===== src/rtl/irq_seq_pkg.sv =====
// Shared constants, types and helpers for the interrupt priority sequencer.
package irq_seq_pkg;

    // APB word addresses (PADDR[5:2])
    localparam logic [3:0] VECTORA    = 4'd0;
    localparam logic [3:0] EOIA       = 4'd1;
    localparam logic [3:0] PRIO0A     = 4'd2;
    localparam logic [3:0] PRIO1A     = 4'd3;
    localparam logic [3:0] INSERVICEA = 4'd4;

    localparam int unsigned LVLW   = 2;
    localparam int unsigned NUMLVL = 4;

    // VECTOR register field positions
    localparam int unsigned VEC_VALID  = 31;
    localparam int unsigned VEC_LVL_HI = 9;
    localparam int unsigned VEC_LVL_LO = 8;
    localparam int unsigned VEC_ID_HI  = 4;
    localparam int unsigned VEC_ID_LO  = 0;

    typedef struct packed {
        logic            valid;
        logic [LVLW-1:0] lvl;
        logic [4:0]      id;
    } cand_t;

    // One bit per implemented source.
    function automatic logic [31:0] srcMask(input int unsigned n);
        logic [31:0] m;
        m = '0;
        for (int unsigned i = 0; i < 32; i++) begin
            m[i] = (i < n);
        end
        return m;
    endfunction

    // Two PRIO bits per implemented source.
    function automatic logic [63:0] prioMask(input int unsigned n);
        logic [63:0] m;
        m = '0;
        for (int unsigned i = 0; i < 32; i++) begin
            m[2*i +: 2] = {2{i < n}};
        end
        return m;
    endfunction

    // Index of the highest set in-service bit (only meaningful when any bit is set).
    function automatic logic [LVLW-1:0] runLevel(input logic [NUMLVL-1:0] inSvc);
        logic [LVLW-1:0] l;
        l = '0;
        for (int unsigned i = 0; i < NUMLVL; i++) begin
            if (inSvc[i]) begin
                l = LVLW'(i);
            end
        end
        return l;
    endfunction

    // One-hot of the highest set in-service bit, zero when none.
    function automatic logic [NUMLVL-1:0] topBit(input logic [NUMLVL-1:0] inSvc);
        logic [NUMLVL-1:0] t;
        t = '0;
        for (int unsigned i = 0; i < NUMLVL; i++) begin
            if (inSvc[i]) begin
                t = '0;
                t[i] = 1'b1;
            end
        end
        return t;
    endfunction

endpackage


===== src/rtl/irq_prio_pick.sv =====
// Combinational winner selection: highest eligible level, lowest id on ties.
module irq_prio_pick
    import irq_seq_pkg::*;
(
    input  logic [31:0]     status,
    input  logic [63:0]     prio,
    input  logic            runActive,
    input  logic [LVLW-1:0] runLvl,
    output logic            valid,
    output logic [LVLW-1:0] lvl,
    output logic [4:0]      id
);

    // Heap-indexed tree: leaves 32..63 hold sources 0..31, node n merges 2n and 2n+1.
    logic            nodeV [64];
    logic [LVLW-1:0] nodeL [64];
    logic [4:0]      nodeI [64];

    // Build leaves from eligibility, then reduce pairwise; left child (lower ids) wins ties.
    always_comb begin
        for (int unsigned n = 0; n < 64; n++) begin
            nodeV[n] = 1'b0;
            nodeL[n] = '0;
            nodeI[n] = '0;
        end
        for (int unsigned i = 0; i < 32; i++) begin
            nodeL[32+i] = prio[2*i +: 2];
            nodeI[32+i] = 5'(i);
            nodeV[32+i] = status[i] && (!runActive || (prio[2*i +: 2] > runLvl));
        end
        for (int unsigned n = 31; n >= 1; n--) begin
            if (nodeV[2*n+1] && (!nodeV[2*n] || (nodeL[2*n+1] > nodeL[2*n]))) begin
                nodeV[n] = 1'b1;
                nodeL[n] = nodeL[2*n+1];
                nodeI[n] = nodeI[2*n+1];
            end else begin
                nodeV[n] = nodeV[2*n];
                nodeL[n] = nodeL[2*n];
                nodeI[n] = nodeI[2*n];
            end
        end
        valid = nodeV[1];
        lvl   = nodeL[1];
        id    = nodeI[1];
    end

endmodule


===== src/rtl/irq_priority_sequencer.sv =====
// Priority/nesting sequencer: APB registers, in-service tracking, vectored IRQ.
module irq_priority_sequencer
    import irq_seq_pkg::*;
#(
    parameter int unsigned NUMSRC = 32
) (
    input  logic        PCLK,
    input  logic        PRESETn,
    input  logic        PSEL,
    input  logic        PENABLE,
    input  logic        PWRITE,
    input  logic [5:2]  PADDR,
    input  logic [31:0] PWDATA,
    output logic [31:0] PRDATA,
    input  logic [31:0] irqStatus,
    output logic        IRQ
);

    localparam logic [31:0] SRCMASK  = srcMask(NUMSRC);
    localparam logic [63:0] PRIOMASK = prioMask(NUMSRC);

    logic [63:0]       prio;
    logic [NUMLVL-1:0] inService;
    cand_t             cand;
    cand_t             pick;
    logic [31:0]       rdData;
    logic              wrStrobe;
    logic              rdStrobe;
    logic              vecAck;
    logic              eoiWr;

    assign wrStrobe = PSEL & PWRITE & ~PENABLE;
    assign rdStrobe = PSEL & ~PWRITE & ~PENABLE;
    assign vecAck   = rdStrobe && (PADDR == VECTORA) && cand.valid;
    assign eoiWr    = wrStrobe && (PADDR == EOIA);
    assign IRQ      = cand.valid;

    irq_prio_pick u_pick (
        .status    (irqStatus & SRCMASK),
        .prio      (prio),
        .runActive (|inService),
        .runLvl    (runLevel(inService)),
        .valid     (pick.valid),
        .lvl       (pick.lvl),
        .id        (pick.id)
    );

    // Read data mux; VECTOR presents the registered candidate, not the live winner.
    always_comb begin
        rdData = '0;
        case (PADDR)
            VECTORA: begin
                if (cand.valid) begin
                    rdData[VEC_VALID]               = 1'b1;
                    rdData[VEC_LVL_HI:VEC_LVL_LO]   = cand.lvl;
                    rdData[VEC_ID_HI:VEC_ID_LO]     = cand.id;
                end
            end
            PRIO0A:     rdData = prio[31:0];
            PRIO1A:     rdData = prio[63:32];
            INSERVICEA: rdData[NUMLVL-1:0] = inService;
            default:    rdData = '0;
        endcase
    end

    // Priority registers; fields of unimplemented sources stay zero.
    always_ff @(posedge PCLK or negedge PRESETn) begin
        if (!PRESETn) begin
            prio <= '0;
        end else if (wrStrobe && (PADDR == PRIO0A)) begin
            prio[31:0] <= PWDATA & PRIOMASK[31:0];
        end else if (wrStrobe && (PADDR == PRIO1A)) begin
            prio[63:32] <= PWDATA & PRIOMASK[63:32];
        end
    end

    // In-service levels: acknowledge sets the candidate's level, EOI clears the highest.
    always_ff @(posedge PCLK or negedge PRESETn) begin
        if (!PRESETn) begin
            inService <= '0;
        end else if (vecAck) begin
            inService[cand.lvl] <= 1'b1;
        end else if (eoiWr) begin
            inService <= inService & ~topBit(inService);
        end
    end

    // Candidate reloads every cycle from the current in-service state; an acknowledge
    // on the same edge is therefore seen by the picker one edge later.
    always_ff @(posedge PCLK or negedge PRESETn) begin
        if (!PRESETn) begin
            cand <= '0;
        end else begin
            cand <= pick;
        end
    end

    // PRDATA captured on the read setup edge, zero on any other edge.
    always_ff @(posedge PCLK or negedge PRESETn) begin
        if (!PRESETn) begin
            PRDATA <= '0;
        end else if (rdStrobe) begin
            PRDATA <= rdData;
        end else begin
            PRDATA <= '0;
        end
    end

endmodule

===== config.mk =====
export PLATFORM = ihp-sg13g2
export DESIGN_NAME = irq_priority_sequencer
export DESIGN_NICKNAME = d
export VERILOG_FILES = /design/src/rtl/irq_seq_pkg.sv /design/src/rtl/irq_prio_pick.sv /design/src/rtl/irq_priority_sequencer.sv
export SDC_FILE = /design/constraint.sdc
export NUM_CORES = 1
export LEC_CHECK = 0
export BUFFER_PORTS_ARGS = -buffer_cell sg13g2_buf_2
export CAP_MARGIN = 0
export CORE_ASPECT_RATIO = 0.9
export CORE_MARGIN = 35
export CORE_UTILIZATION = 55
export DETAILED_ROUTE_END_ITERATION = 16
export PLACE_DENSITY = 0.73
export SLEW_MARGIN = 20
export SYNTH_ARGS = -nofsm -noshare
export SYNTH_HDL_FRONTEND = slang
export SYNTH_HIERARCHICAL = 1
export SYNTH_SLANG_ARGS = --single-unit

===== constraint.sdc =====
create_clock -name PCLK -period 4.25 [get_ports PCLK]
set_input_delay 0.2125 -clock PCLK [delete_from_list [all_inputs] [get_ports PCLK]]
set_output_delay 0.2125 -clock PCLK [all_outputs]
set_load 0.005 [all_outputs]

==> qor.yml, run 1 <==
status: "complete, but fails checks"
violations: "fanout limit"
finalSetupTns_ns: 0
vias: 9610
fmax_mhz: 287
ys_types: 33
insertion_delay_ns: 0.30
synth_nets: 1352
die_y_um: 236
finalMaxSlewViolations: 0
netlist_area_um2: 16900
cts_tree: "done"
drt_pass1_iterations: 4
route.detailed.drc: 0
synth_top_cell_area_share_pct: 31.3
most-common-layout-cells: "126 x a21oi_1, 113 x o21ai_1, 109 x nand2_1"
syn_inst: 1279
top_layer_used: "Metal4"
cts_buffers: 17
grt.overflow.total: 0
ios: 106
arrival_ns: 3.67
worstSetupEndpointType: "flop"
wl_metal2_um: 19300
yosysSeqAreaShare_pct: 31.3
worstSetupStartpointType: "flop"
htree_levels: 4
hold_start: "PWDATA[7]"
skew_ns: 0.00278
hold_class: "input port to flop"
antenna_found_initial: 0
gp_congestion: 0.523
grt_first_pass_wirelength_um: 62600
wirelength_um: 41200
cp-startpoint: "inService[2]"
cts_root_buf: "buf_8"
place_hpwl_um: 33300
metal3WireLength_um: 19800
cts.sinks: 108
rsz0062_at_grt: "false"
wl_per_cell_um: 29.3
fin_crit_ns: 3.48
wl_metal4_um: 2070
cts.path.max_buffers: 2
finalCritPeriodShare_pct: 82.0
track_usage_pct: 8.82
clk_pin_slew_worst_paths_ns: 0.03
crit_required_ns: 4.44
layout-drive-gt1-share_pct: 9.52
fillCellCount: 1655
die-area_um2: 60300
worstMarginPinSlew_ns: 0.553
grt_max_degree: 17
cts_repair_resize_count: 0
detail-route-antenna-nets: 0
grt_pass1_vias: 9410
r2r_start: "inService[2]"
power.leakage_nw: 824
p_per_area_nw_per_um2: 166
drv_fanout: 1
avgSynthCellArea_um2: 13.2
core_um2: 30000
fp-row-count: 43
setup_viol: 0
irDropWorstVdd_mv: 2.69
die_x_um: 255
holdBufCountCts: 0
mostFrequentLayoutCell: "a21oi_1"
diodes: 0
crit_type: "flop to flop"
avgViaCountPerCell: 6.83
num_tap_cells: 0
crit_fanout: 8
start_util_pct: 56.3
area_delta_synth_final_pct: 8.04
synth_area_leader_cell: "dfrbpq_1"
synth_seq_cells: 108
yosysWarnings: 4
cts_setup_buffers: 0
max_slew_margin_pct: 77.9
nNetsFinal: 1478
maxCapViolCount: 0
hold_slack_ns: 0.104
finalHoldViolations: 0
synthTopCellsByArea: "dfrbpq_1 31%, mux2_1 8.7%, a21oi_1 6.8%"
port_buffers: 105
drt_iter0_markers: 582
==> cell type report <==
cell class | instances | area [um2] | share of cell area (%)
multi-input cells | 988 | 10100 | 55.2
flip-flops and latches | 108 | 5290 | 28.9
repair buffers | 189 | 1570 | 8.60
clock buffers | 17 | 749 | 4.10
inverters | 101 | 550 | 3.01
clock inverters | 4 | 21.8 | 0.119
==> final timing paths <==
path	cells past startpoint	slack [ns]	endpoint
max	19	0.77	cand[5]
min	2	0.10	prio[7]
max reg2reg	19	0.77	cand[5]
min reg2reg	2	0.31	inService[0]
max in group asynchronous	5	3.06	prio[24]
min in group asynchronous	1	0.20	prio[11]
==> per-stage QoR <==
stage	utilization [%]	setup WS [ns]	cells	instance area (um2)	power (mW)
5_1_grt	60.9	0.434	1407	18300	3.14
4_1_cts	60.9	0.859	1407	18300	3.02
2_1_floorplan	-	1.65	1279	16900	1.98
3_3_place_gp	58.3	0.938	1386	17500	2.13
3_5_place_dp	58.3	0.887	1386	17500	2.15
6_report	60.9	0.765	1407	18300	3.03
==> sequential cells by signal (all words and copies together), names as in the netlist <==
name       cells
prio          64
cand           7
PRDATA        32
inService      4
IRQ            1
==> power by group <==
| group | internal (mW) | switching [mW] | total (mW) |
|---|---|---|---|
| Clock | 0.567 | 0.310 | 0.877 |
| Combinational | 0.241 | 0.318 | 0.559 |
| Sequential | 1.50 | 0.0933 | 1.59 |
| Total | 2.31 | 0.721 | 3.03 |
==> cells by family after synthesis <==
group                  after synthesis  share of synthesized area, %
DFF                                108                          31.3
buffers and inverters              183                          9.06
and+or+nand+nor                    510                          26.5
muxes                               81                          8.69
AOI/OAI and AO/OA                  397                          24.5
==> worst max-delay path: stages, from the launching register on <==
cell      delay, ns
dfrbpq_1       0.19
nor2_1         0.09
inv_1          0.06
nor2_1         0.09
nand2_1        0.18
and2_2         0.20
buf_1          0.15
buf_1          0.19
buf_1          0.19
o21ai_1        0.19
a22oi_1        0.22
nand2_2        0.10
a21oi_1        0.11
nor2_2         0.11
nand3_1        0.11
a221oi_1       0.35
and2_1         0.17
a221oi_1       0.08
o21ai_1        0.35
mux2_1         0.24
==> Yosys cell counts <==
library cell	count
a21oi_1	126
o21ai_1	113
nand2_1	109
dfrbpq_1	108
inv_1	101
nor2_1	91
mux2_1	81
nand2b_1	66
nor2b_1	66
a21o_1	64
a22oi_1	56
and2_1	52
buf_1	37
a221oi_1	36
nand3_1	24
nand3b_1	23
nand4_1	20
or2_1	19
buf_2	17
buf_8	17
nor3_1	14
buf_4	11
and3_1	7
or3_1	5
or4_1	4
nand2_2	3
a21oi_2	2
nor4_1	2
and2_2	1
and4_1	1
nor2_2	1
nor3_2	1
nor4_2	1
==> layer usage <==
| layer | track usage, % | vias up |
|---|---|---|
| Metal5 | 0 | - |
| Metal4 | 0.201 | 0 |
| Metal3 | 15.3 | 387 |
| Metal2 | 20.3 | 4445 |
| Metal1 | - | 4778 |
(Power assumes the default switching activity.)
==> inputs of run 2 (changes only) <==
- ABC_AREA: unset -> 1
- PLACE_DENSITY: 0.73 -> 0.76
- clock period: 4.25 -> 3.1 ns (I/O delays scaled with it)
==> qor.yml, run 2 <==
largest_reg_flops: 64  # unchanged
synthMuxAreaShare_pct: 0.113  # was 8.69%
drt_pass1_iterations: 4  # unchanged
hold_class: "input port to flop"  # unchanged
synth_commonest_cells: "377 x nand2_1, 150 x inv_1, 123 x nand2_2, 108 x dfrbpq_1, 96 x nand3_1"  # was 126 x a21oi_1, 113 x o21ai_1, 109 x nand2_1, 108 x dfrbpq_1, 101 x inv_1
wirelength_um: 39100  # was 41200 um
track_usage_pct: 7.90  # was 8.82%
antenna_found_initial: 0  # unchanged
synth_xor_area_share_pct: 0  # unchanged
max_slew_margin_pct: 86.8  # was 77.9%
avgSynthCellArea_um2: 12.1  # was 13.2 um2
grt.overflow.total: 0  # unchanged
fin_ws_ns: -0.118  # was 0.765 ns
drt_iter0_markers: 545  # was 582
start_util_pct: 56.4  # was 56.3%
cts_tree: "done"  # unchanged
worstSetupEndpointType: "flop"  # unchanged
crit_type: "flop to flop"  # unchanged
yosysWarnings: 4  # unchanged
power.leakage_nw: 696  # was 824 nW
most-common-layout-cells: "277 x nand2_1, 223 x nand2_2, 205 x buf_1"  # was 126 x a21oi_1, 113 x o21ai_1, 109 x nand2_1
drv_fanout: 1  # unchanged
gp_congestion: 0.537  # was 0.523
violations: "fanout limit, setup timing"  # was fanout limit
num_tap_cells: 0  # unchanged
detail-route-antenna-nets: 0  # unchanged
nNetsFinal: 1718  # was 1478
wl_metal2_um: 19500  # was 19300 um
die_x_um: 250  # was 255 um
cts_root_buf: "buf_8"  # unchanged
synth_area_leader_cell: "dfrbpq_1"  # unchanged
route.detailed.drc: 0  # unchanged
irDropWorstVdd_mv: 18.3  # was 2.69 mV
avgViaCountPerCell: 5.97  # was 6.83
setup_viol: 8  # was 0
crit_fanout: 8  # unchanged
mostFrequentLayoutCell: "nand2_1"  # was a21oi_1
vias: 9829  # was 9610
finalHoldViolations: 0  # unchanged
fin_crit_ns: 3.22  # was 3.48 ns
synth_nets: 1408  # was 1352
core_um2: 28600  # was 30000 um2
wl_per_cell_um: 23.7  # was 29.3 um
final_cells: 1647  # was 1407
holdBufCountCts: 0  # unchanged
finalMaxSlewViolations: 0  # unchanged
yosysSeqAreaShare_pct: 32.8  # was 31.3%
synthFlopType: "dfrbpq_1"  # unchanged
insertion_delay_ns: 0.30  # about the same
fillCellCount: 1478  # was 1655
finalCritPeriodShare_pct: 104  # was 82.0%
die_y_um: 232  # was 236 um
synth_seq_cells: 108  # unchanged
diodes: 0  # unchanged
status: "complete, but fails checks"  # unchanged
ios: 106  # unchanged
layout-drive-gt1-share_pct: 29.8  # was 9.52%
netlist_area_um2: 16100  # was 16900 um2
cts_buffers: 17  # unchanged
die-area_um2: 58200  # was 60300 um2
rrSetupSlack_ns: -0.12  # was 0.77 ns
reg.largest.list: "prio (64), PRDATA (32), cand (7)"  # unchanged
synth_top_cell_area_share_pct: 32.8  # was 31.3%
yosysMostFrequentCell: "nand2_1"  # was a21oi_1
grt_max_degree: 17  # unchanged
synthTopCellsByArea: "dfrbpq_1 33%, nand2_1 17%, nand2_2 8.3%"  # was dfrbpq_1 31%, mux2_1 8.7%, a21oi_1 6.8%
cts.sinks: 108  # unchanged
place_hpwl_um: 29100  # was 33300 um
fp-row-count: 42  # was 43
grt_first_pass_wirelength_um: 54600  # was 62600 um
crit_required_ns: 3.28  # was 4.44 ns
crit_slowest_cell: "o21ai_1"  # was a221oi_1
top_layer_used: "Metal5"  # was Metal4
clk_pin_slew_worst_paths_ns: 0.03  # about the same
wl_metal4_um: 2400  # was 2070 um
port_buffers: 105  # unchanged
syn_inst: 1335  # was 1279
synth_compound_area_share_pct: 15.0  # was 24.5%
metal3WireLength_um: 17200  # was 19800 um
maxCapViolCount: 0  # unchanged
synthSimpleGateAreaFrac_pct: 40.6  # was 26.5%
p_per_area_nw_per_um2: 296  # was 166 nW/um2
synth_comb_area_leader: "simple AND/OR/NAND/NOR gates"  # unchanged
cts.path.max_buffers: 2  # unchanged
ys_types: 27  # was 33
crit_top_cell: "nand2_2"  # was buf_1
top_register: "prio"  # unchanged
worstSetupStartpointType: "flop"  # unchanged
rsz0062_at_grt: "true"  # was false
final_util_pct: 68.1  # was 60.9%
arrival_ns: 3.40  # was 3.67 ns
dp.cells: 1476  # was 1386
area_delta_synth_final_pct: 20.7  # was 8.04%
worst_path_largest_cell_delay_ns: 0.29  # was 0.35 ns
htree_levels: 4  # unchanged
worstMarginPinSlew_ns: 0.331  # was 0.553 ns
fmax_mhz: 311  # was 287 MHz
grt_pass1_vias: 8710  # was 9410
skew_ns: 0.00888  # was 0.00278 ns
-- run 2: cell types whose count changed after synthesis, sizes merged, moves of 53 or more --
| cell | change |
|---|---|
| nand2 | +388 |
| and2 | -53 |
| inv | +54 |
| mux2 | -80 |
| a21o | -56 |
| nand3 | +72 |
-- run 2: final timing paths --
path,from,end,depth (start not counted)
worst max register to register,inService[2],cand[6],32
max in group asynchronous,PRESETn,PRDATA[13],4
worst max-delay path,inService[2],cand[6],32
worst min register to register,prio[28],prio[28],2
min in group asynchronous,PRESETn,PRDATA[8],2
worst min-delay path,PWDATA[13],prio[45],3
-- run 2: through the flow --
step	setup TNS [ns]	area, um2	power, mW	worst slack (ns)	hold slack, ns
after floorplan	0	16100	3.67	0.387	0.252
after global placement	-0.356	16900	3.95	-0.0842	0.295
after detailed placement	-0.682	16900	3.98	-0.130	0.296
after CTS	0	17700	5.23	0.00747	0.00372
after global routing	-2.19	19500	6.05	-0.311	0.00155
final	-0.607	19500	5.76	-0.118	0.0313
-- run 2: cell type report --
type	instances	area [um2]	share of cell area, %
flip-flops and latches	108	5290	27.2
clock inverters	4	21.8	0.112
clock buffers	17	749	3.85
inverters	155	902	4.63
repair buffers	341	3030	15.6
multi-input cells	1022	9470	48.6
-- run 2: logic make-up after synthesis --
group,after synthesis
AOI/OAI and AO/OA,244
buffers and inverters,205
DFF,108
and+or+nand+nor,777
muxes,1
-- run 2: per-layer routing --
metal	GRT usage, %	vias up
Metal5	0	-
Metal4	0.226	5
Metal3	13.6	429
Metal2	18.2	4460
Metal1	-	4935
-- run 2: power breakdown --
part,internal [mW],switching [mW]
sequential,2.12,0.144
clock,0.777,0.398
combinational,0.921,1.41
-- run 2: what timing repair did --
item	CTS	global route
cloned	0	0
resized for setup	1	163
setup endpoints to repair	7	8
pin swaps	1	104
setup buffers	8	143
-- run 2: worst max-delay path: cells and delay by family, from the launching register on --
| kind | cells | cell delay (ns) |
|---|---|---|
| buf+inv | 7 | 0.77 |
| compound gates | 5 | 0.62 |
| simple gates | 20 | 1.52 |
| flops | 1 | 0.20 |
